[src/rtl/shift_sum_pkg.sv]
// Shared state encoding and datapath widths for the shift_sum sequencer.
package shift_sum_pkg;

    localparam int LANES  = 8;
    localparam int DATA_W = 8;
    localparam int SUM_W  = 32;

    typedef enum logic [2:0] {
        S_IDLE   = 3'd0,
        S_LOAD   = 3'd1,
        S_STREAM = 3'd2,
        S_DRAIN  = 3'd3,
        S_HOLD   = 3'd4
    } state_e;

endpackage

[src/rtl/shift_sum_round.sv]
// Rounds the adder_tree sum to 8 bits as sum[15:8] + sum[7].
// Build with SHIFT_SUM_SAT_EN defined to saturate at 8'hFF instead of wrapping.
module shift_sum_round
    import shift_sum_pkg::*;
(
    input  logic [SUM_W-1:0]  sum_i,
    output logic [DATA_W-1:0] rounded_o
);

    logic [DATA_W:0] sum_rnd;

    assign sum_rnd = {1'b0, sum_i[15:8]} + {{DATA_W{1'b0}}, sum_i[7]};

`ifdef SHIFT_SUM_SAT_EN
    logic unused_lsbs;
    assign unused_lsbs = ^sum_i[6:0];
    assign rounded_o   = ((|sum_i[31:16]) || sum_rnd[DATA_W]) ? {DATA_W{1'b1}}
                                                             : sum_rnd[DATA_W-1:0];
`else
    // Legacy behaviour: carry out of the rounding add and the upper sum bits are dropped.
    logic unused_bits;
    assign unused_bits = ^{sum_i[31:16], sum_i[6:0], sum_rnd[DATA_W]};
    assign rounded_o   = sum_rnd[DATA_W-1:0];
`endif

endmodule

[src/rtl/shift_sum_ctrl.sv]
// Frame sequencer for the 8-lane shifter + adder_tree: load, stream DEPTH samples,
// drain ADD_LAT cycles, then hold the rounded sum on a valid/ready port (SHIFT_SUM_SAT_EN selects saturation).
//
// state    | meaning
// IDLE     | waiting for start
// LOAD     | one-cycle shifter reload pulse
// STREAM   | DEPTH cycles of shift_en + in_valid
// DRAIN    | ADD_LAT cycles waiting out the adder pipeline
// HOLD     | result valid until result_ready
module shift_sum_ctrl
    import shift_sum_pkg::*;
#(
    parameter int DEPTH   = 32,
    parameter int ADD_LAT = 3
) (
    input  logic              clk_i,
    input  logic              rst_i,
    input  logic              start_i,
    output logic              busy_o,
    output logic              shift_load_o,
    output logic              shift_en_o,
    output logic              in_valid_o,
    input  logic [SUM_W-1:0]  sum_i,
    output logic [DATA_W-1:0] result_o,
    output logic              result_valid_o,
    input  logic              result_ready_i,
    output logic [7:0]        frame_cnt_o
);

    localparam int CNT_W = $clog2(DEPTH + 1);
    // The same counter times DRAIN, so it must reach ADD_LAT-1 even for a tiny DEPTH.
    localparam int CTR_W = (CNT_W > 4) ? CNT_W : 4;

    state_e            state_q, state_d;
    logic [CTR_W-1:0]  cnt_q, cnt_d;
    logic [DATA_W-1:0] result_q, result_d;
    logic [DATA_W-1:0] rounded;
    logic              valid_q, valid_d;
    logic [7:0]        frame_q, frame_d;

    shift_sum_round u_round (
        .sum_i     (sum_i),
        .rounded_o (rounded)
    );

    always_ff @(posedge clk_i) begin
        if (rst_i) begin
            state_q  <= S_IDLE;
            cnt_q    <= '0;
            result_q <= '0;
            valid_q  <= 1'b0;
            frame_q  <= '0;
        end else begin
            state_q  <= state_d;
            cnt_q    <= cnt_d;
            result_q <= result_d;
            valid_q  <= valid_d;
            frame_q  <= frame_d;
        end
    end

    always_comb begin
        state_d  = state_q;
        cnt_d    = cnt_q;
        result_d = result_q;
        valid_d  = valid_q;
        frame_d  = frame_q;
        case (state_q)
            S_IDLE: begin
                if (start_i) state_d = S_LOAD;
            end
            S_LOAD: begin
                state_d = S_STREAM;
                cnt_d   = '0;
            end
            S_STREAM: begin
                if (cnt_q == CTR_W'(DEPTH - 1)) begin
                    state_d = S_DRAIN;
                    cnt_d   = '0;
                end else begin
                    cnt_d = cnt_q + 1'b1;
                end
            end
            S_DRAIN: begin
                if (cnt_q == CTR_W'(ADD_LAT - 1)) begin
                    state_d  = S_HOLD;
                    cnt_d    = '0;
                    result_d = rounded;
                    valid_d  = 1'b1;
                end else begin
                    cnt_d = cnt_q + 1'b1;
                end
            end
            S_HOLD: begin
                // Start only counts together with the handshake; otherwise it is dropped.
                if (result_ready_i) begin
                    frame_d = frame_q + 8'd1;
                    valid_d = 1'b0;
                    state_d = start_i ? S_LOAD : S_IDLE;
                end
            end
            default: begin
                state_d = S_IDLE;
                cnt_d   = '0;
                valid_d = 1'b0;
            end
        endcase
    end

    assign busy_o         = (state_q != S_IDLE);
    assign shift_load_o   = (state_q == S_LOAD);
    assign shift_en_o     = (state_q == S_STREAM);
    assign in_valid_o     = (state_q == S_STREAM);
    assign result_o       = result_q;
    assign result_valid_o = valid_q;
    assign frame_cnt_o    = frame_q;

endmodule
[config.mk]
export PLATFORM = ihp-sg13g2
export DESIGN_NAME = shift_sum_ctrl
export DESIGN_NICKNAME = d
export VERILOG_FILES = /design/src/rtl/shift_sum_pkg.sv /design/src/rtl/shift_sum_round.sv /design/src/rtl/shift_sum_ctrl.sv
export SDC_FILE = /design/constraint.sdc
export NUM_CORES = 1
export LEC_CHECK = 0
export ABC_AREA = 1
export BUFFER_PORTS_ARGS = -buffer_cell sg13g2_buf_2
export CORE_MARGIN = 17
export CORE_UTILIZATION = 25
export DETAILED_ROUTE_END_ITERATION = 10
export SETUP_SLACK_MARGIN = 0.02
export SYNTH_ARGS = -nofsm -noshare
export SYNTH_HDL_FRONTEND = slang
export SYNTH_SLANG_ARGS = --single-unit
[constraint.sdc]
create_clock -name clk_i -period 1.7 [get_ports clk_i]
set_input_delay 0.17 -clock clk_i [delete_from_list [all_inputs] [get_ports clk_i]]
set_output_delay 0.17 -clock clk_i [all_outputs]
set_load 0.02 [all_outputs]
==> results.toml, run 1 <==
[status]
status = "complete, no violations"

[yosys]
synth_top_area_cell = "dfrbpq_1"
syn-mean-instance-area_sq_um = 14.5
synth_flop_cell = "dfrbpq_1"
synth_area_sq_um = 2540
netlist_instances = 175
netlist.area_leader.share = 0.501
ys_types = 23
yosysWarnings = 1
synthTopCellsByCount = "26 x dfrbpq_1, 23 x a21oi_1, 22 x nand2_1, 21 x inv_1, 21 x nor2_1"
ys_seq_elements = 26
netlist_top_cells_area = "dfrbpq_1 50%, a21oi_1 8.2%, nand2_1 6.3%"
synth_most_common_cell = "dfrbpq_1"
ys_seq_area_frac = 0.501

[power_and_ir_drop]
ir_drop_v = 0.00394
power_per_cell_area_nw_per_um2 = 459
leakagePower_nw = 426

[final_layout]
diodes = 0
final_nets = 277
register_area_sq_um = 1270
multi_input_area_sq_um = 1120
instances_no_fill = 241
drive_above_1_share = 0.178
area_delta_synth_final_pct = 22.4
fillers = 690

[drt]
detail-route-antenna-nets = 0
drt-initial-drc-count = 48
firstDrtPassIters = 4
viasPerCell = 5.23
routed_wl_um = 4710
drc = 0
num_vias = 1261
wl_per_cell_um = 19.6

[critical_path]
crit_type = "reg -> reg"
start_kind = "flip-flop"
crit_start = "state_q[1]"
crit_arrival_ns = 1.33
required_ns = 1.78
cp-end-kind = "flip-flop"
worstPathMaxFanout = 6
r2r_start = "state_q[1]"

[clock_tree]
clock_sinks = 26
clk_latency_ns = 0.19
cts_tree = "built"
cts_resized = 0
cts_made_buffers = 5
cts_root_buf = "buf_4"
cts_setup_buffers = 0
path_clk_slew_ns = 0.05
htree_levels = 2
postCtsHoldBufs = 0
clk_path_buf_depth = 2

[global_routing]
antenna_found_initial = 0
grt_pass1_vias = 1310
grt_max_degree = 9
gr-total-overflow = 0
gr-usage-all-layers = 0.0372
grt_pass1_wl_um = 7510

[placed_design]
place_inst = 234
gp_congestion = 0.532
pre_cts_ws_ns = 0.466
dp_hpwl_um = 3890
io_buffers = 33

[floorplan]
rows = 26
start_util = 0.258
coreArea_sq_um = 9860
die_h_um = 135
pin_count = 57
die_area_sq_um = 18200
tap-cell-count = 0
die_w_um = 135

[timing]
relSlewSlack = 0.881
max_freq_mhz = 805
setup_viol = 0
hold-worst-slack_ns = 0.162
rsz0062_at_grt = "no"
finClkSkew_ns = 0.00270
min_period_ns = 1.24
worst_slew_pin_slew_ns = 0.298
hold_viol = 0
fin_crit_sh = 0.730
drv_fanout = 0
setup_tns_ns = 0
finalMaxSlewViolations = 0
worst_slack_ns = 0.458

[hold_path]
min-delay-start = "rst_i"
hp-class = "in -> reg"

[flow_run]
maxCapViolCount = 0
==> final timing paths <==
kind                     to  cells after the start  slack, ns
max             result_o[1]                      9       0.46
min reg2reg  result_valid_o                      2       0.30
max reg2reg     result_o[1]                      9       0.46
min          frame_cnt_o[4]                      2       0.16
==> power by group <==
group          internal, mW  switching [mW]
combinational         0.100           0.185
clock                 0.112           0.135
sequential            0.876          0.0203
total                  1.09           0.340
==> layout by cell type (no fill, tap or decap), drive strengths merged <==
master  synthesis  final
a21o            1      1
a21oi          23     23
and2            2      2
and3            1      1
buf             4     43
dfrbpq         26     26
inv            21     23
nand2          22     22
nand2b          2      2
nand3          11     11
nand4           3      3
nor2           22     22
nor2b           4      4
nor3           11     11
nor4            1      1
o21ai          12     12
tiehi           1     26
xnor2           6      6
xor2            2      2
==> layout make-up <==
class	instances	share of cell area
multi-input combinational	123	0.359
timing repair buffer	38	0.108
inverter	21	0.0367
sequential	26	0.409
clock buffer	5	0.0233
tie	26	0.0606
clock inverter	2	0.00350
==> metrics by stage <==
step                      total power, mW  cell area, sq um   util
after floorplan                      1.10              2720      -
after global routing                 1.51              3110  0.316
after global placement               1.19              3030  0.307
after detailed placement             1.19              3030  0.307
after CTS                            1.45              3110  0.316
final                                1.43              3110  0.316
==> kinds of logic after synthesis <==
group                  share of synthesized area
other                                    0.00286
AO/OA/AOI/OAI                              0.130
AND/OR/NAND/NOR                            0.263
buffers and inverters                     0.0571
flip-flops                                 0.501
XOR/XNOR                                  0.0457
==> worst max-delay path, cell delays in order (launching register included) <==
cell and delay (ns):
dfrbpq_1 0.22, inv_1 0.04, nor2_1 0.06, inv_1 0.08, nor2_1 0.15, nor2b_2 0.19
buf_1 0.16, inv_1 0.10, a21oi_1 0.08, nor2_1 0.04
==> metal layers <==
layer	global-route usage	up-vias	wire length, um
Metal5	0	-	0
Metal1	-	702	-
Metal4	0	0	39
Metal2	0.0810	543	2320
Metal3	0.0687	16	2350
==> registers in the layout (all words and copies together), names as in the netlist <==
| signal | cells |
|---|---|
| frame_cnt_o | 8 |
| result_o | 8 |
| cnt_q | 6 |
| state_q | 3 |
| result_valid_o | 1 |
Power figures use the tool's default switching activity.
==> inputs of run 2 (changes only) <==
==> constraint.sdc (replaced) <==
create_clock -name clk_i -period 1.1 [get_ports clk_i]
set_input_delay 0.11 -clock clk_i [delete_from_list [all_inputs] [get_ports clk_i]]
set_output_delay 0.11 -clock clk_i [all_outputs]
set_load 0.02 [all_outputs]
==> results.toml, run 2 (synthesis gave the netlist of run 1 again) <==
[critical_path]
crit_type = "reg -> out"
critical-path-top-delay-family = "buffers and inverters"
worst-path-buf-inv = 5
crit_chain = "inv_1 -> nor2_2 -> inv_2 -> buf_8 -> nor2_2 -> buf_2 -> buf_8"
required_ns = 0.99
worstPathMaxFanout = 4
cp-end-kind = "primary output"
slowest_delay_ns = 0.21
start_kind = "flip-flop"
slowest_stage = "dfrbpq_2"
crit_arrival_ns = 0.92

[power_and_ir_drop]
ir_drop_v = 0.00616
power_per_cell_area_nw_per_um2 = 698
fin_total_pwr_mw = 2.35
leakagePower_nw = 417

[timing]
setup_viol = 0
finalMaxSlewViolations = 0
hold_viol = 0
worst_slew_pin_slew_ns = 0.276
setup_tns_ns = 0
max_freq_mhz = 973
drv_fanout = 0
relSlewSlack = 0.890
finClkSkew_ns = 0.00460
fin_crit_sh = 0.934
min_period_ns = 1.03
rsz0062_at_grt = "no"

[floorplan]
die_h_um = 135
rows = 26
die_w_um = 135
coreArea_sq_um = 9860
tap-cell-count = 0
die_area_sq_um = 18200
pin_count = 57
start_util = 0.258

[clock_tree]
cts_tree = "built"
clk_path_buf_depth = 2
cts_root_buf = "buf_4"
clock_sinks = 26
path_clk_slew_ns = 0.05
htree_levels = 2
clk_latency_ns = 0.19
cts_made_buffers = 5

[drt]
firstDrtPassIters = 4
routed_wl_um = 4780
wl_per_cell_um = 18.6
drc = 0
num_vias = 1280
detail-route-antenna-nets = 0
drt-initial-drc-count = 74
viasPerCell = 4.98

[global_routing]
use_metal2 = 0.0769
gr-total-overflow = 0
grt_pass1_wl_um = 7440
antenna_found_initial = 0
gr-usage-metal4 = 0
gr-usage-all-layers = 0.0362
busiest_layer = "Metal2"
grt_max_degree = 9
grt_use_metal3 = 0.0685
grt_pass1_vias = 1311

[final_layout]
most-common-layout-cells = "33 x buf_2, 26 x tiehi, 25 x dfrbpq_1"
final_nets = 293
drive_above_1_share = 0.226
area_delta_synth_final_pct = 32.2
final_common_cell = "buf_2"
diodes = 0
fillers = 665

[flow_run]
maxCapViolCount = 0

[placed_design]
io_buffers = 33
gp_congestion = 0.518
dp_hpwl_um = 3820

[hold_path]
hp-class = "in -> reg"

[status]
status = "complete, no violations"
==> run 2: cell types whose count changed in the layout (fill, tap and decap cells not counted), sizes merged <==
cell / delta
buf: +16
==> run 2: layer usage <==
| layer | wire length, um | up-vias | part of all wire |
|---|---|---|---|
| Metal5 | 0 | - | 0 |
| Metal4 | 58 | 0 | 0.012 |
| Metal3 | 2350 | 11 | 0.49 |
| Metal2 | 2380 | 537 | 0.50 |
| Metal1 | - | 732 | - |
==> run 2: layout make-up <==
| class | count | area, sq um | share of cell area |
|---|---|---|---|
| flip-flops and latches | 26 | 1280 | 0.380 |
| multi-input cells | 123 | 1140 | 0.341 |
| repair buffers | 54 | 550 | 0.164 |
| tie cells | 26 | 189 | 0.0562 |
| inverters | 21 | 118 | 0.0351 |
| clock buffers | 5 | 72.6 | 0.0216 |
| clock inverters | 2 | 10.9 | 0.00324 |
==> run 2: where the power goes <==
part           total, mW  switching, mW  internal [mW]
Sequential          1.39         0.0333           1.36
Combinational      0.582          0.325          0.257
Clock              0.374          0.200          0.174
==> run 2: repair_timing <==
item	4_1_cts	5_1_grt
setup buffers	0	9
hold buffers	0	0
gates resized for setup	1	17
hold endpoints to repair	0	0
pin swaps	0	2
setup endpoints to repair	2	16
==> run 2: worst paths after layout <==
path                       start              to  slack [ns]  cells after the start
setup reg to reg  frame_cnt_o[0]  frame_cnt_o[6]        0.09                      6
hold / removal             rst_i  result_valid_o        0.11                      2
hold reg to reg         cnt_q[5]        cnt_q[5]        0.31                      2
setup / recovery      state_q[1]      in_valid_o        0.07                      7
==> run 2: worst reg2reg max path, delay by kind of cell, from the launching register on <==
| kind | cells | stage delay [ns] |
|---|---|---|
| flip-flops | 1 | 0.22 |
| AND/OR/NAND/NOR | 4 | 0.51 |
| XOR/XNOR | 1 | 0.09 |
| AO/OA/AOI/OAI | 1 | 0.06 |
==> run 2: per-stage QoR <==
stage                     cells  utilization  setup slack (ns)  hold WS (ns)  area (sq um)
after global placement      241        0.313            0.0612         0.299          3080
after global routing        257        0.341           0.00654         0.108          3360
final                       257        0.341            0.0723         0.113          3360
after CTS                   248        0.321            0.0212         0.105          3170
after floorplan             200            -            0.0303         0.169          2720
after detailed placement    241        0.313            0.0448         0.303          3080
==> inputs of run 3 (changes only) <==
==> constraint.sdc (replaced) <==
create_clock -name clk_i -period 1.2 [get_ports clk_i]
set_input_delay 0.12 -clock clk_i [delete_from_list [all_inputs] [get_ports clk_i]]
set_output_delay 0.12 -clock clk_i [all_outputs]
set_load 0.02 [all_outputs]
==> results.toml, run 3 (synthesis gave the netlist of run 1 again) <==
[critical_path]
cp-end-kind = "flip-flop"
required_ns = 1.26
start_kind = "flip-flop"
crit_type = "reg -> reg"
crit_arrival_ns = 1.13
worstPathMaxFanout = 5

[final_layout]
most-common-layout-cells = "34 x buf_2, 26 x tiehi, 25 x dfrbpq_1"
area_delta_synth_final_pct = 26.6
drive_above_1_share = 0.182
final_common_cell = "buf_2"
final_nets = 289
fillers = 667
design_area_sq_um = 3220
diodes = 0

[hold_path]
hp-class = "in -> reg"

[drt]
wl_metal3_um = 2340
metal2Wirelength_um = 2160
drt-initial-drc-count = 44
detail-route-antenna-nets = 0
firstDrtPassIters = 4
drc = 0
wl_per_cell_um = 17.9
dr_wl_metal4_um = 18
viasPerCell = 4.98
routed_wl_um = 4520
num_vias = 1260

[timing]
rsz0062_at_grt = "no"
setup_viol = 0
hold_viol = 0
min_period_ns = 1.07
worst_slew_pin_slew_ns = 0.262
hold-worst-slack_ns = 0.0913
setup_tns_ns = 0
fin_crit_sh = 0.892
finalMaxSlewViolations = 0
drv_fanout = 0
max_freq_mhz = 934
finClkSkew_ns = 0.00344
relSlewSlack = 0.896

[clock_tree]
clk_path_buf_depth = 2
cts_tree = "built"
clock_sinks = 26
postCtsHoldBufs = 0
cts_made_buffers = 5
cts_root_buf = "buf_4"
htree_levels = 2
clk_latency_ns = 0.19
path_clk_slew_ns = 0.05

[global_routing]
use_metal2 = 0.0719
busiest_layer = "Metal2"
grt_pass1_wl_um = 6910
gr-usage-all-layers = 0.0340
gr-usage-metal4 = 0
grt_use_metal3 = 0.0645
grt_pass1_vias = 1253
antenna_found_initial = 0
grt_max_degree = 9
gr-total-overflow = 0

[floorplan]
start_util = 0.258
coreArea_sq_um = 9860
tap-cell-count = 0
pin_count = 57
die_h_um = 135
rows = 26
die_area_sq_um = 18200
die_w_um = 135

[power_and_ir_drop]
leakagePower_nw = 422
ir_drop_v = 0.00683
power_per_cell_area_nw_per_um2 = 636

[placed_design]
io_buffers = 33
postPlaceCellArea_sq_um = 3040
gp_congestion = 0.532
dp_hpwl_um = 3660

[flow_run]
maxCapViolCount = 0

[status]
status = "complete, no violations"
## run 3: cell count changes in the layout (fill, tap and decap cells not counted), sizes merged
cell / before / now
buf: 59 / 55
## run 3: critical path: stages, from the launching register on
cell and delay (ns):
dfrbpq_1 0.21, nor2_2 0.11, nand3_1 0.15, nor2b_2 0.10, nor2b_2 0.15, buf_1 0.08, nor2_1 0.03, nor3_1 0.10
## run 3: area by class of cell
class / instances / area, sq um / area share
Sequential cell: 26 / 1280 / 0.396
Timing Repair Buffer: 50 / 441 / 0.137
Multi-Input combinational cell: 123 / 1120 / 0.347
Tie cell: 26 / 189 / 0.0586
Clock buffer: 5 / 72.6 / 0.0225
Inverter: 21 / 114 / 0.0355
Clock inverter: 2 / 10.9 / 0.00338
## run 3: path summary, 6_finish.rpt
check / start / end / slack [ns] / depth (start not counted)
worst max register to register: state_q[0] / frame_cnt_o[3] / 0.13 / 7
worst max-delay path: state_q[0] / frame_cnt_o[3] / 0.13 / 7
worst min-delay path: rst_i / cnt_q[5] / 0.09 / 2
worst min register to register: cnt_q[5] / cnt_q[5] / 0.31 / 2
## run 3: per-stage QoR
| step | utilization | total power [mW] | cells | setup slack [ns] |
|---|---|---|---|---|
| floorplan | - | 1.56 | 200 | 0.130 |
| global placement | 0.309 | 1.68 | 236 | 0.116 |
| detailed placement | 0.309 | 1.68 | 236 | 0.0827 |
| CTS | 0.317 | 2.03 | 243 | 0.0587 |
| global route | 0.326 | 2.14 | 253 | 0.0167 |
| finish | 0.326 | 2.05 | 253 | 0.129 |
## run 3: routing by layer
layer	vias to the layer above	part of all wire
Metal1	725	-
Metal2	529	0.48
Metal3	6	0.52
Metal4	0	0.0040
Metal5	-	0
## run 3: timing repair
| action | CTS | global route |
|---|---|---|
| setup buffers | 0 | 10 |
| endpoints found under the setup margin | 0 | 7 |
| resized for setup | 0 | 4 |
## run 3: report_power, final
part / internal [mW] / switching (mW) / total, mW
Combinational: 0.163 / 0.268 / 0.431
Sequential: 1.24 / 0.0299 / 1.27
Clock: 0.159 / 0.183 / 0.342
